[config.mk]
export PLATFORM = asap7
export DESIGN_NAME = vga_sync_ctrl_flat
export DESIGN_NICKNAME = d
export VERILOG_FILES = /design/src/rtl/vga_sync_ctrl_if.sv /design/src/rtl/vga_sync_ctrl.sv /design/src/flat_wrapper.sv
export SDC_FILE = /design/constraint.sdc
export NUM_CORES = 1
export LEC_CHECK = 0
export ABC_AREA = 1
export BUFFER_PORTS_ARGS = -buffer_cell BUFx2_ASAP7_75t_R
export CAP_MARGIN = 20
export CORE_MARGIN = 1
export CORE_UTILIZATION = 40
export CORNER = WC
export CTS_BUF_LIST = BUFx16f_ASAP7_75t_R
export CTS_CLUSTER_SIZE = 14
export DETAILED_ROUTE_END_ITERATION = 16
export HOLD_SLACK_MARGIN = 12.0
export PLACE_DENSITY_LB_ADDON = 0.2
export SLEW_MARGIN = 30
export SYNTH_ARGS = -nofsm -noshare
export SYNTH_HDL_FRONTEND = slang
export SYNTH_SLANG_ARGS = --single-unit
[constraint.sdc]
# times in ps, capacitances in fF
create_clock -name clk -period 690 [get_ports clk]
set_input_delay 207 -clock clk [delete_from_list [all_inputs] [get_ports clk]]
set_output_delay 207 -clock clk [all_outputs]
set_load 1 [all_outputs]
[src/rtl/vga_sync_ctrl_if.sv]
// VGA timing bundle: sync, blanking, tick and pixel coordinates
// produced by the timing controller for the text and RGB stages.
interface vga_sync_ctrl_if;
  logic       hsync;
  logic       vsync;
  logic       video_on;
  logic       p_tick;
  logic [9:0] pixel_x;
  logic [9:0] pixel_y;
  logic       frame_start;

  modport master (
    output hsync, vsync, video_on, p_tick, pixel_x, pixel_y, frame_start
  );

  modport slave (
    input hsync, vsync, video_on, p_tick, pixel_x, pixel_y, frame_start
  );
endinterface

[src/rtl/vga_sync_ctrl.sv]
// VGA timing controller: pixel-tick divider, horizontal/vertical
// counters, registered sync/blank decode and a frame-start strobe.
module vga_sync_ctrl #(
  parameter int H_DISPLAY = 640,
  parameter int H_FRONT   = 16,
  parameter int H_SYNC    = 96,
  parameter int H_BACK    = 48,
  parameter int V_DISPLAY = 480,
  parameter int V_FRONT   = 10,
  parameter int V_SYNC    = 2,
  parameter int V_BACK    = 33,
  parameter int TICK_DIV  = 4
) (
  input  logic            clk,
  input  logic            rst,
  vga_sync_ctrl_if.master vga
);

  localparam int H_TOTAL = H_DISPLAY + H_FRONT + H_SYNC + H_BACK;
  localparam int V_TOTAL = V_DISPLAY + V_FRONT + V_SYNC + V_BACK;
  localparam int DIV_W   = (TICK_DIV > 1) ? $clog2(TICK_DIV) : 1;

  localparam logic [9:0]       H_LAST   = 10'(H_TOTAL - 1);
  localparam logic [9:0]       V_LAST   = 10'(V_TOTAL - 1);
  localparam logic [9:0]       H_VIS    = 10'(H_DISPLAY);
  localparam logic [9:0]       V_VIS    = 10'(V_DISPLAY);
  localparam logic [9:0]       HS_START = 10'(H_DISPLAY + H_FRONT);
  localparam logic [9:0]       HS_END   = 10'(H_DISPLAY + H_FRONT + H_SYNC);
  localparam logic [9:0]       VS_START = 10'(V_DISPLAY + V_FRONT);
  localparam logic [9:0]       VS_END   = 10'(V_DISPLAY + V_FRONT + V_SYNC);
  localparam logic [DIV_W-1:0] DIV_LAST = DIV_W'(TICK_DIV - 1);

  logic [DIV_W-1:0] div_q, div_nxt;
  logic [9:0]       x_q, x_nxt;
  logic [9:0]       y_q, y_nxt;
  logic             tick_q, hsync_q, vsync_q, video_q, frame_q;
  logic             frame_wrap;

  // Next-state divider and counters; counters only move at the edge
  // that closes a p_tick cycle.
  always_comb begin
    div_nxt    = (div_q == DIV_LAST) ? '0 : div_q + 1'b1;
    x_nxt      = x_q;
    y_nxt      = y_q;
    frame_wrap = 1'b0;
    if (tick_q) begin
      if (x_q == H_LAST) begin
        x_nxt = '0;
        if (y_q == V_LAST) begin
          y_nxt      = '0;
          frame_wrap = 1'b1;
        end else begin
          y_nxt = y_q + 1'b1;
        end
      end else begin
        x_nxt = x_q + 1'b1;
      end
    end
  end

  // Registered state; decoded outputs use next-state counters so they
  // change on the same edge as pixel_x/pixel_y.
  always_ff @(posedge clk or negedge rst) begin
    if (!rst) begin
      div_q   <= '0;
      x_q     <= '0;
      y_q     <= '0;
      tick_q  <= 1'b0;
      hsync_q <= 1'b1;
      vsync_q <= 1'b1;
      video_q <= 1'b0;
      frame_q <= 1'b0;
    end else begin
      div_q   <= div_nxt;
      x_q     <= x_nxt;
      y_q     <= y_nxt;
      tick_q  <= (div_nxt == DIV_LAST);
      hsync_q <= !((x_nxt >= HS_START) && (x_nxt < HS_END));
      vsync_q <= !((y_nxt >= VS_START) && (y_nxt < VS_END));
      video_q <= (x_nxt < H_VIS) && (y_nxt < V_VIS);
      frame_q <= frame_wrap;
    end
  end

  assign vga.hsync       = hsync_q;
  assign vga.vsync       = vsync_q;
  assign vga.video_on    = video_q;
  assign vga.p_tick      = tick_q;
  assign vga.pixel_x     = x_q;
  assign vga.pixel_y     = y_q;
  assign vga.frame_start = frame_q;

endmodule

[src/flat_wrapper.sv]
// flat-port wrapper written by rule: the top's interface ports become plain ports
module vga_sync_ctrl_flat 
#(
  parameter int H_DISPLAY = 640,
  parameter int H_FRONT   = 16,
  parameter int H_SYNC    = 96,
  parameter int H_BACK    = 48,
  parameter int V_DISPLAY = 480,
  parameter int V_FRONT   = 10,
  parameter int V_SYNC    = 2,
  parameter int V_BACK    = 33,
  parameter int TICK_DIV  = 4
)
  (clk, rst, vga_hsync, vga_vsync, vga_video_on, vga_p_tick, vga_pixel_x, vga_pixel_y, vga_frame_start);
  vga_sync_ctrl_if vga_i ();
  input  logic clk;
  input  logic rst;
  output wire logic [$bits(vga_i.hsync)-1:0] vga_hsync;
  output wire logic [$bits(vga_i.vsync)-1:0] vga_vsync;
  output wire logic [$bits(vga_i.video_on)-1:0] vga_video_on;
  output wire logic [$bits(vga_i.p_tick)-1:0] vga_p_tick;
  output wire logic [$bits(vga_i.pixel_x)-1:0] vga_pixel_x;
  output wire logic [$bits(vga_i.pixel_y)-1:0] vga_pixel_y;
  output wire logic [$bits(vga_i.frame_start)-1:0] vga_frame_start;
  assign vga_hsync = vga_i.hsync;
  assign vga_vsync = vga_i.vsync;
  assign vga_video_on = vga_i.video_on;
  assign vga_p_tick = vga_i.p_tick;
  assign vga_pixel_x = vga_i.pixel_x;
  assign vga_pixel_y = vga_i.pixel_y;
  assign vga_frame_start = vga_i.frame_start;
  vga_sync_ctrl #(.H_DISPLAY(H_DISPLAY), .H_FRONT(H_FRONT), .H_SYNC(H_SYNC), .H_BACK(H_BACK), .V_DISPLAY(V_DISPLAY), .V_FRONT(V_FRONT), .V_SYNC(V_SYNC), .V_BACK(V_BACK), .TICK_DIV(TICK_DIV)) u_core (.clk(clk), .rst(rst), .vga(vga_i));
endmodule
Word level (Yosys, flattened, before mapping)
Index checks and enable logic that the tools add are counted.
{"block": "op_classes", "addsub": 3, "n_lt_le_gt_ge": 6, "eq_ne": 4, "mux": 9, "n_reduce_logical": 5}
{"operator": "10-bit 2-to-1 mux", "n": 5}
{"operator": "10-bit by 1-bit adder with 10-bit output, second input constant", "n": 2}
{"operator": "10-bit == test, second input constant", "n": 2}
{"operator": "10-bit less-than comparator, second input constant", "n": 2}
{"operator": "10-bit by 9-bit less-than comparator with 1-bit output, second input constant", "n": 2}
{"operator": "10-bit greater-or-equal comparator, second input constant", "n": 1}
{"operator": "10-bit by 9-bit greater-or-equal comparator with 1-bit output, second input constant", "n": 1}
{"operator": "2-bit == test, second input constant", "n": 2}
{"operator": "1-bit logical AND", "n": 3}
{"operator": "1-bit 2-to-1 mux", "n": 3}
{"operator": "2-bit by 1-bit adder with 2-bit output, second input constant", "n": 1}
{"operator": "1-bit zero test", "n": 2}
{"operator": "2-bit 2-to-1 mux", "n": 1}
{"block": "word_totals", "regBits": 27, "input_bits": 2, "wordCells": 35}

Depth between registers and ports, before layout
Gate-level depths: netlist (run 1).
{"block": "logic_depth", "depth_word": 7, "depth_mapped": 11, "mapped_depth_nobuf": 10}

Worst setup path before layout (run 1)
No wires, ideal clock.
{"block": "synth_timing", "path_kind": "reg-to-reg", "from": "reg u_core.x_q[2] (netlist: u_core.vga.pixel_x[2])", "to": "reg u_core.vsync_q (netlist: u_core.vga.vsync)", "setup_ps": 38.2, "arrival_time_ps": 375.1, "slack_ps": 276.7, "stages_incl_launch_ff": 9, "n_path_buf": 0, "path_cell_list": "DFFASRHQNx1 NOR2x2 NAND2x2 NOR3x1 NAND3x1 INVx1 NAND2x1 NAND2x2 NAND3x1"}
{"block": "synth_between", "elab_chain_len": 6, "elab_cells_between_ends": 7, "cone_classes": "order compare: 2; eq/ne: 1; mux: 2; reduce/logical: 2"}
{"item": "start, declared", "line_no": "vga_sync_ctrl.sv:34", "rtl": "logic [9:0] x_q, x_nxt;"}
{"item": "start signal, assigned", "line_no": "vga_sync_ctrl.sv:75", "rtl": "x_q <= x_nxt;"}
{"item": "10-bit == test (*)", "line_no": "vga_sync_ctrl.sv:47", "rtl": "if (x_q == H_LAST) begin"}
{"item": "10-bit 2-to-1 mux (*)", "line_no": "vga_sync_ctrl.sv:47"}
{"item": "10-bit 2-to-1 mux (*)", "line_no": "vga_sync_ctrl.sv:46", "rtl": "if (tick_q) begin"}
{"item": "10-bit by 9-bit greater-or-equal comparator with 1-bit output or 10-bit by 9-bit less-than comparator with 1-bit output (tied branches)", "line_no": "vga_sync_ctrl.sv:79", "rtl": "vsync_q <= !((y_nxt >= VS_START) && (y_nxt < VS_END));"}
{"item": "1-bit logical AND (*)", "line_no": "vga_sync_ctrl.sv:79"}
{"item": "1-bit zero test (*)", "line_no": "vga_sync_ctrl.sv:79"}
{"item": "end signal, assigned", "line_no": "vga_sync_ctrl.sv:79"}
{"item": "end, declared", "line_no": "vga_sync_ctrl.sv:36", "rtl": "logic tick_q, hsync_q, vsync_q, video_q, frame_q;"}
Every way passes the cells marked *; elsewhere a longest branch is shown, timed or not.

Worst setup path in the final report (run 1)
{"block": "layout_timing", "from": "reg u_core.x_q[5] (netlist: u_core.vga.pixel_x[5])", "to": "out vga_pixel_x[5]"}
{"item": "end, declared", "line_no": "flat_wrapper.sv:22", "rtl": "output wire logic [$bits(vga_i.pixel_x)-1:0] vga_pixel_x;"}
No word-level cell between the ends.

==> run metrics, run 1 <==
async set-reset flop share out of synthesis=1.00; GP Congestion=0.537; Synth Instances=about 180; worst-path fanout max=6; synthesis warning total=1; minimum clock period=~480 ps; reg2reg setup slack=approximately 250 ps; status=completed; Slew Limit Fails=0; initial DRC count=18; vias per cell=around 5.1; post-synthesis simple-gate area fraction=0.376; Adder-Cell Fraction of Synth Area=0; Post-Syn Area=between 20 and 25 um2; Die ar.=97.1 um2; post-route ant nets=0; Leak=around 350 nW; Clock Latency Late Sink=around 51 ps; Avg Inst Size Synth=about 0.14 um2; chip width=~10 um; Worst Hold Class=flop to flop; P&R area growth vs syn=21.8%; RSZ-0062 raised after global routing=no; Die Ht=a little under 10 um; clock tree from TritonCTS=built; first-pass iteration count of the detailed router=3; CP Launch Type=flop; total wire length=370 um; FMAX=approximately 2100 MHz; Max VDD drop=1150 uV; dpl cells=283; register area share after synthesis=0.415; non-filler instance count after layout=~290; PwrDens=between 2000 and 2500 mW/mm2; worst path bufs/invs=2; nets=234; n_diodes=0; WP data arrival=270 ps; DRC=0; Clk pin slew, worst setup/hold paths=about 17 ps; Distinct cells, synth=25; share of cells above drive strength 1=0.286; row count=28; global-route total usage across every layer=0.0503; Num CTS Buffers=3; combinational family with the most area after synthesis=simple AND/OR/NAND/NOR gates; total number of vias=1463; worst hold start=u_core.div_q[0]; number of global-route vias before repair=about 1400; Critical Path Max Stage Delay=between 100 and 150 ps; xor/xnor share of the synthesized area=0.0455; Setup TNS=0 ps; # setup viols final=0; pin count of the biggest net entering global routing=28; crit share post-route=0.691; critical path capture point type=primary output; Hold Path Depth=0; Top FF cell, synth=DFFASRHQNx1; Worst-Margin Slew=approximately 180 ps; Final Util=0.511; first-pass GRT wire length=634 um; CTS Buffer Depth=2; max_slew headroom=0.427; Min-Delay Endpoint=u_core.div_q[0]; Max-Cap Viols=0; CP Class=flop to primary output; Top delay family on crit path=flip-flops; Core ar.=58.8 um2; Reg2Reg Depth=8; Fin. Hold Viols=0; cell breakdown of the critical path=INVx1 > BUFx2; IO Pins=27; routed length per placed instance=between 1 and 1.5 um; CP max-delay cell=DFFASRHQNx1; DP HPWL=310 um; CTS Sinks=27; CTS Hold Buffers Added=0; #FFs+latches synth=27; IO buf count=26; PostCTS Resize Cnt=0; Post-CTS Setup Inserts=0; CTS root buf=BUFx16f; Crit path required time=slightly below 500 ps; initial core utilization=0.420; Compound-Gate Fraction of Synth Area=0.0756; r2r startpoint=u_core.vga.pixel_x[2]; total power draw=between 0.06 and 0.07 mW; global route overflow=0; worst clock skew=around 2.0 ps; FF-to-FF End=u_core.vga.vsync; htree depth=1
cells by family after synthesis:
group,Yosys count
and+or+nand+nor,85
buffers and inverters,42
DFF,27
AOI/OAI and AO/OA,16
xor gates and xnor gates,7
other,1
worst register-to-register path: stages (launching register included):
cell	delay (ps)
DFFASRHQNx1	116
NOR2x2	43
NAND2x2	49
NOR3x1	53
NAND3x1	38
INVx1	28
NAND2x1	29
NAND2x2	25
NAND3x1	26
worst max path at each step:
stage                               start                to  slack (ps)  cells after the start
floorplan           u_core.vga.pixel_x[2]  u_core.vga.vsync         277                      8
global placement    u_core.vga.pixel_x[7]  u_core.vga.vsync         246                      9
detailed placement  u_core.vga.pixel_x[2]  u_core.vga.vsync         246                      8
CTS                 u_core.vga.pixel_x[8]    vga_pixel_x[8]         210                      2
global route        u_core.vga.pixel_x[8]    vga_pixel_x[8]         202                      2
finish              u_core.vga.pixel_x[5]    vga_pixel_x[5]         213                      2
stage by stage:
stage          hold slack (ps)  setup slack (ps)  area, um2
2_1_floorplan             76.5               277       25.8
3_3_place_gp              81.2               246       29.1
3_5_place_dp              81.1               246       29.1
4_1_cts                   81.3               210       30.1
5_1_grt                   84.6               202       30.1
6_report                  81.3               213       30.1
layout make-up:
type                    instances  area [um2]
well taps                      56        1.63
multi-input cells             108        12.3
clock inverters                 1      0.0437
fillers                       329        28.7
flip-flops and latches         27        10.2
clock buffers                   3       0.962
inverters                      39        1.84
tie cells                      27        1.18
repair buffers                 26        1.90
layout by cell type (no fill, tap or decap), types with 2 or more instances in the layout:
cell type,synthesis,routed
TIEHIx1,1,27
AO21x1,2,2
AND3x1,2,2
BUFx2,0,26
INVx2,4,4
NOR3x1,2,2
NAND2x1,18,18
OAI21x1,6,6
AND4x1,2,2
NOR2x1,25,25
NAND2x2,6,6
NAND3x1,10,10
NOR2x2,9,9
DFFASRHQNx1,27,27
XOR2x2,7,7
INVx1,33,34
BUFx16f,0,3
AOI21x1,7,7
AND2x2,8,8
where the power goes:
part           internal (mW)  switching (mW)  leakage [nW]
sequential            0.0224               0          56.4
clock                 0.0238          0.0125          21.6
combinational      0.0000625         0.00149           269
layer usage:
metal  up-vias  routed length, um  GRT usage
M1         607                  -          -
M2         772                167      0.126
M3          63                160     0.0876
M4          21                 27     0.0166
M5           0                 15     0.0173
M6           0                  0          0
M7           -                  0          0
Yosys cell counts, types with 4 or more instances:
cell type / instances / share of area
INVx1: 33 / 0.058
DFFASRHQNx1: 27 / 0.41
NOR2x1: 25 / 0.089
NAND2x1: 18 / 0.064
NAND3x1: 10 / 0.065
NOR2x2: 9 / 0.053
AND2x2: 8 / 0.028
AOI21x1: 7 / 0.033
XOR2x2: 7 / 0.045
NAND2x2: 6 / 0.035
OAI21x1: 6 / 0.028
INVx2: 4 / 0.0095
registers in the layout (all words and copies together), names as in the netlist:
register	cells
u_core.vga.pixel_x	10
u_core.vga.pixel_y	10
u_core.div_q	2
u_core.vga.frame_start	1
u_core.vga.hsync	1
u_core.vga.p_tick	1
u_core.vga.video_on	1
u_core.vga.vsync	1
(Power assumes the default switching activity.)
==> run 2: changes to the inputs <==
--- a/config.mk
+++ b/config.mk
@@ -5,7 +5,7 @@
 export SDC_FILE = /design/constraint.sdc
 export NUM_CORES = 1
 export LEC_CHECK = 0
-export ABC_AREA = 1
+export ABC_AREA = 0
 export BUFFER_PORTS_ARGS = -buffer_cell BUFx2_ASAP7_75t_R
 export CAP_MARGIN = 20
 export CORE_MARGIN = 1
==> constraint.sdc (replaced) <==
# times in ps, capacitances in fF
create_clock -name clk -period 490 [get_ports clk]
set_input_delay 147 -clock clk [delete_from_list [all_inputs] [get_ports clk]]
set_output_delay 147 -clock clk [all_outputs]
set_load 1 [all_outputs]
==> run 2 against run 1 <==
Against the previous run: sequential power rose by 41%; worst hold slack lost 1.7 ps; synthesized cell count decreased by 19%; die area fell by 12%; global-route usage rose by 1.1 points; synthesized area shrank 15%; clock skew grew 0.92 ps; total power rose by 41%; first-iteration DRC count grew 11%; largest power group unchanged; critical path depth up 3; largest cell class is now flip-flops and latches; clock-buffer cell count unchanged; critical path type is now flop to flop.
==> run metrics, run 2 <==
dpl cells=254 (was 283); Worst-Margin Slew=112 ps (was 183 ps); Max VDD drop=1430 uV (was 1150 uV); reg2reg setup slack=37 ps (was 249 ps); Avg Inst Size Synth=0.146 um2 (was 0.139 um2); final worst setup slack=36.8 ps (was 213 ps); Synth Instances=144 (was 178); nets=209 (was 234); most common cell in the netlist=INVx1 (unchanged); global-route total usage across every layer=0.0609 (was 0.0503); FMAX=roughly 2200 MHz; first-pass iteration count of the detailed router=3 (unchanged); largest cells by area after synthesis=DFFASRHQNx1 (49%), INVx1 (6.2%), XNOR2x2 (6.1%) (was DFFASRHQNx1 (41%), NOR2x1 (8.9%), NAND3x1 (6.5%)); register area share after synthesis=0.486 (was 0.415); IO buf count=26 (unchanged); area fraction of the dominant cell type after synthesis=0.486 (was 0.415); global route overflow=0 (unchanged); Slew Limit Fails=0 (unchanged); routed length per placed instance=1.58 um (was 1.29 um); CTS Sinks=27 (unchanged); total power draw=0.0852 mW (was 0.0605 mW); max_slew headroom=0.650 (was 0.427); Max-Cap Viols=0 (unchanged); Synth top cells by count=INVx1 (30), DFFASRHQNx1 (27), OR3x1 (10) (was INVx1 (33), DFFASRHQNx1 (27), NOR2x1 (25)); status=completed (unchanged); Core ar.=50.4 um2 (was 58.8 um2); Crit path required time=531 ps (was 483 ps); Post-Syn Area=21.1 um2 (was 24.7 um2); Worst Hold Class=flop to flop (unchanged); vias per cell=5.87 (was 5.10); worst clock skew=2.89 ps (was 1.97 ps); Setup TNS=0 ps (unchanged); async set-reset flop share out of synthesis=1.00 (unchanged); number of global-route vias before repair=1457 (was 1373); critical path capture point type=flop (was primary output); initial core utilization=0.418 (was 0.420); synthesis warning total=1 (unchanged); M2 WL=154 um (was 167 um); CTS root buf=BUFx16f (unchanged); # setup viols final=0 (unchanged); DP HPWL=331 um (was 310 um); n_diodes=0 (unchanged); Fin. Hold Viols=0 (unchanged); CP Class=flop to flop (was flop to primary output); Post-Place Worst Slack=40.6 ps (was 246 ps); worst-path fanout max=5 (was 6); Die ar.=85.7 um2 (was 97.1 um2); total number of vias=1515 (was 1463); GP Congestion=0.517 (was 0.537); chip width=9.26 um (was 9.86 um); initial DRC count=20 (was 18); Top FF cell, synth=DFFASRHQNx1 (unchanged); total wire length=408 um (was 370 um); non-filler instance count after layout=258 (was 287); post-route ant nets=0 (unchanged); Distinct cells, synth=29 (was 25); M3 Wirelength=207 um (was 160 um); RSZ-0062 raised after global routing=no (unchanged); P&R area growth vs syn=28.2% (was 21.8%); most frequent cells in the layout=BUFx2 (37), INVx1 (30), DFFASRHQNx1 (27), TIEHIx1 (27), OR3x1 (10) (was INVx1 (34), DFFASRHQNx1 (27), TIEHIx1 (27)); PwrDens=3160 mW/mm2 (was 2010 mW/mm2); area leader, netlist=DFFASRHQNx1 (unchanged); most common cell after layout, fill and taps aside=BUFx2 (was INVx1); M4 WL=33 um (was 27 um); htree depth=1 (unchanged); Clk pin slew, worst setup/hold paths=17 ps (about the same); #FFs+latches synth=27 (unchanged); Num CTS Buffers=3 (unchanged); IO Pins=27 (unchanged); crit share post-route=0.925; row count=26 (was 28); Leak=316 nW (was 347 nW); clock tree from TritonCTS=built (unchanged); CP Launch Type=flop (unchanged); CTS Buffer Depth=2 (unchanged); CTS Hold Buffers Added=0 (unchanged); WP data arrival=494 ps (was 270 ps); Clock Latency Late Sink=52 ps (was 51 ps); WHS=79.6 ps (was 81.3 ps); Highest Signal Layer=M5 (unchanged); DRC=0 (unchanged); minimum clock period=roughly 450 ps; first-pass GRT wire length=671 um (was 634 um); pin count of the biggest net entering global routing=17 (was 28); Post-CTS Setup Inserts=0 (unchanged); share of cells above drive strength 1=0.320 (was 0.286); Die Ht=9.26 um (was 9.86 um); PostCTS Resize Cnt=0 (unchanged)
[run 2: cell types whose count changed after synthesis, moves of 8 or more]
cell     change
NAND2x1     -15
NAND3x1      -8
NOR2x2       -9
NOR2x1      -18
OR3x1        +9
XNOR2x2      +8
[run 2: report_power, final]
group	internal, mW	switching (mW)	total (mW)
sequential	0.0315	0	0.0316
combinational	0.000169	0.00217	0.00258
clock	0.0336	0.0175	0.0511
total	0.0653	0.0196	0.0852
[run 2: cell type report]
type,instances,area (um2)
clock buffer,3,0.962
sequential,27,10.2
multi-input combinational,80,8.98
clock inverter,1,0.0583
tie,27,1.18
tap,52,1.52
fill,275,23.4
inverter,31,1.37
timing repair buffer,37,2.70
[run 2: routing by layer]
layer | GRT usage | vias to the layer above
M1 | - | 574
M2 | 0.133 | 836
M3 | 0.124 | 88
M4 | 0.0184 | 17
M5 | 0.0212 | 0
M6 | 0 | 0
M7 | 0 | -
[run 2: per-stage QoR]
step / util / cell area, um2
after detailed placement: 0.515 / 26.0
after floorplan: - / 22.2
final: 0.536 / 27.0
after global placement: 0.515 / 26.0
after global routing: 0.536 / 27.0
after CTS: 0.536 / 27.0
[run 2: cell families after synthesis]
group | synth area share
simple gates | 0.256
buf+inv | 0.0858
flops | 0.486
compound gates | 0.0775
xor+xnor | 0.0927
other cells | 0.00208
[run 2: path summary, 6_finish.rpt]
| path | from | end | depth (start not counted) |
|---|---|---|---|
| max | u_core.vga.p_tick | u_core.vga.vsync | 5 |
| min | u_core.div_q[0] | u_core.div_q[0] | 0 |
| max reg2reg | u_core.vga.p_tick | u_core.vga.vsync | 5 |
| min reg2reg | u_core.div_q[0] | u_core.div_q[0] | 0 |
| max in group asynchronous | rst | u_core.vga.frame_start | 2 |
| min in group asynchronous | rst | u_core.vga.pixel_y[5] | 1 |
[run 2: critical path, cell delays in order (launching register included)]
cell and delay (ps):
DFFASRHQNx1 112, OR4x1 84, OR3x1 62, OA21x2 45
OR4x1 63, OR5x1 77
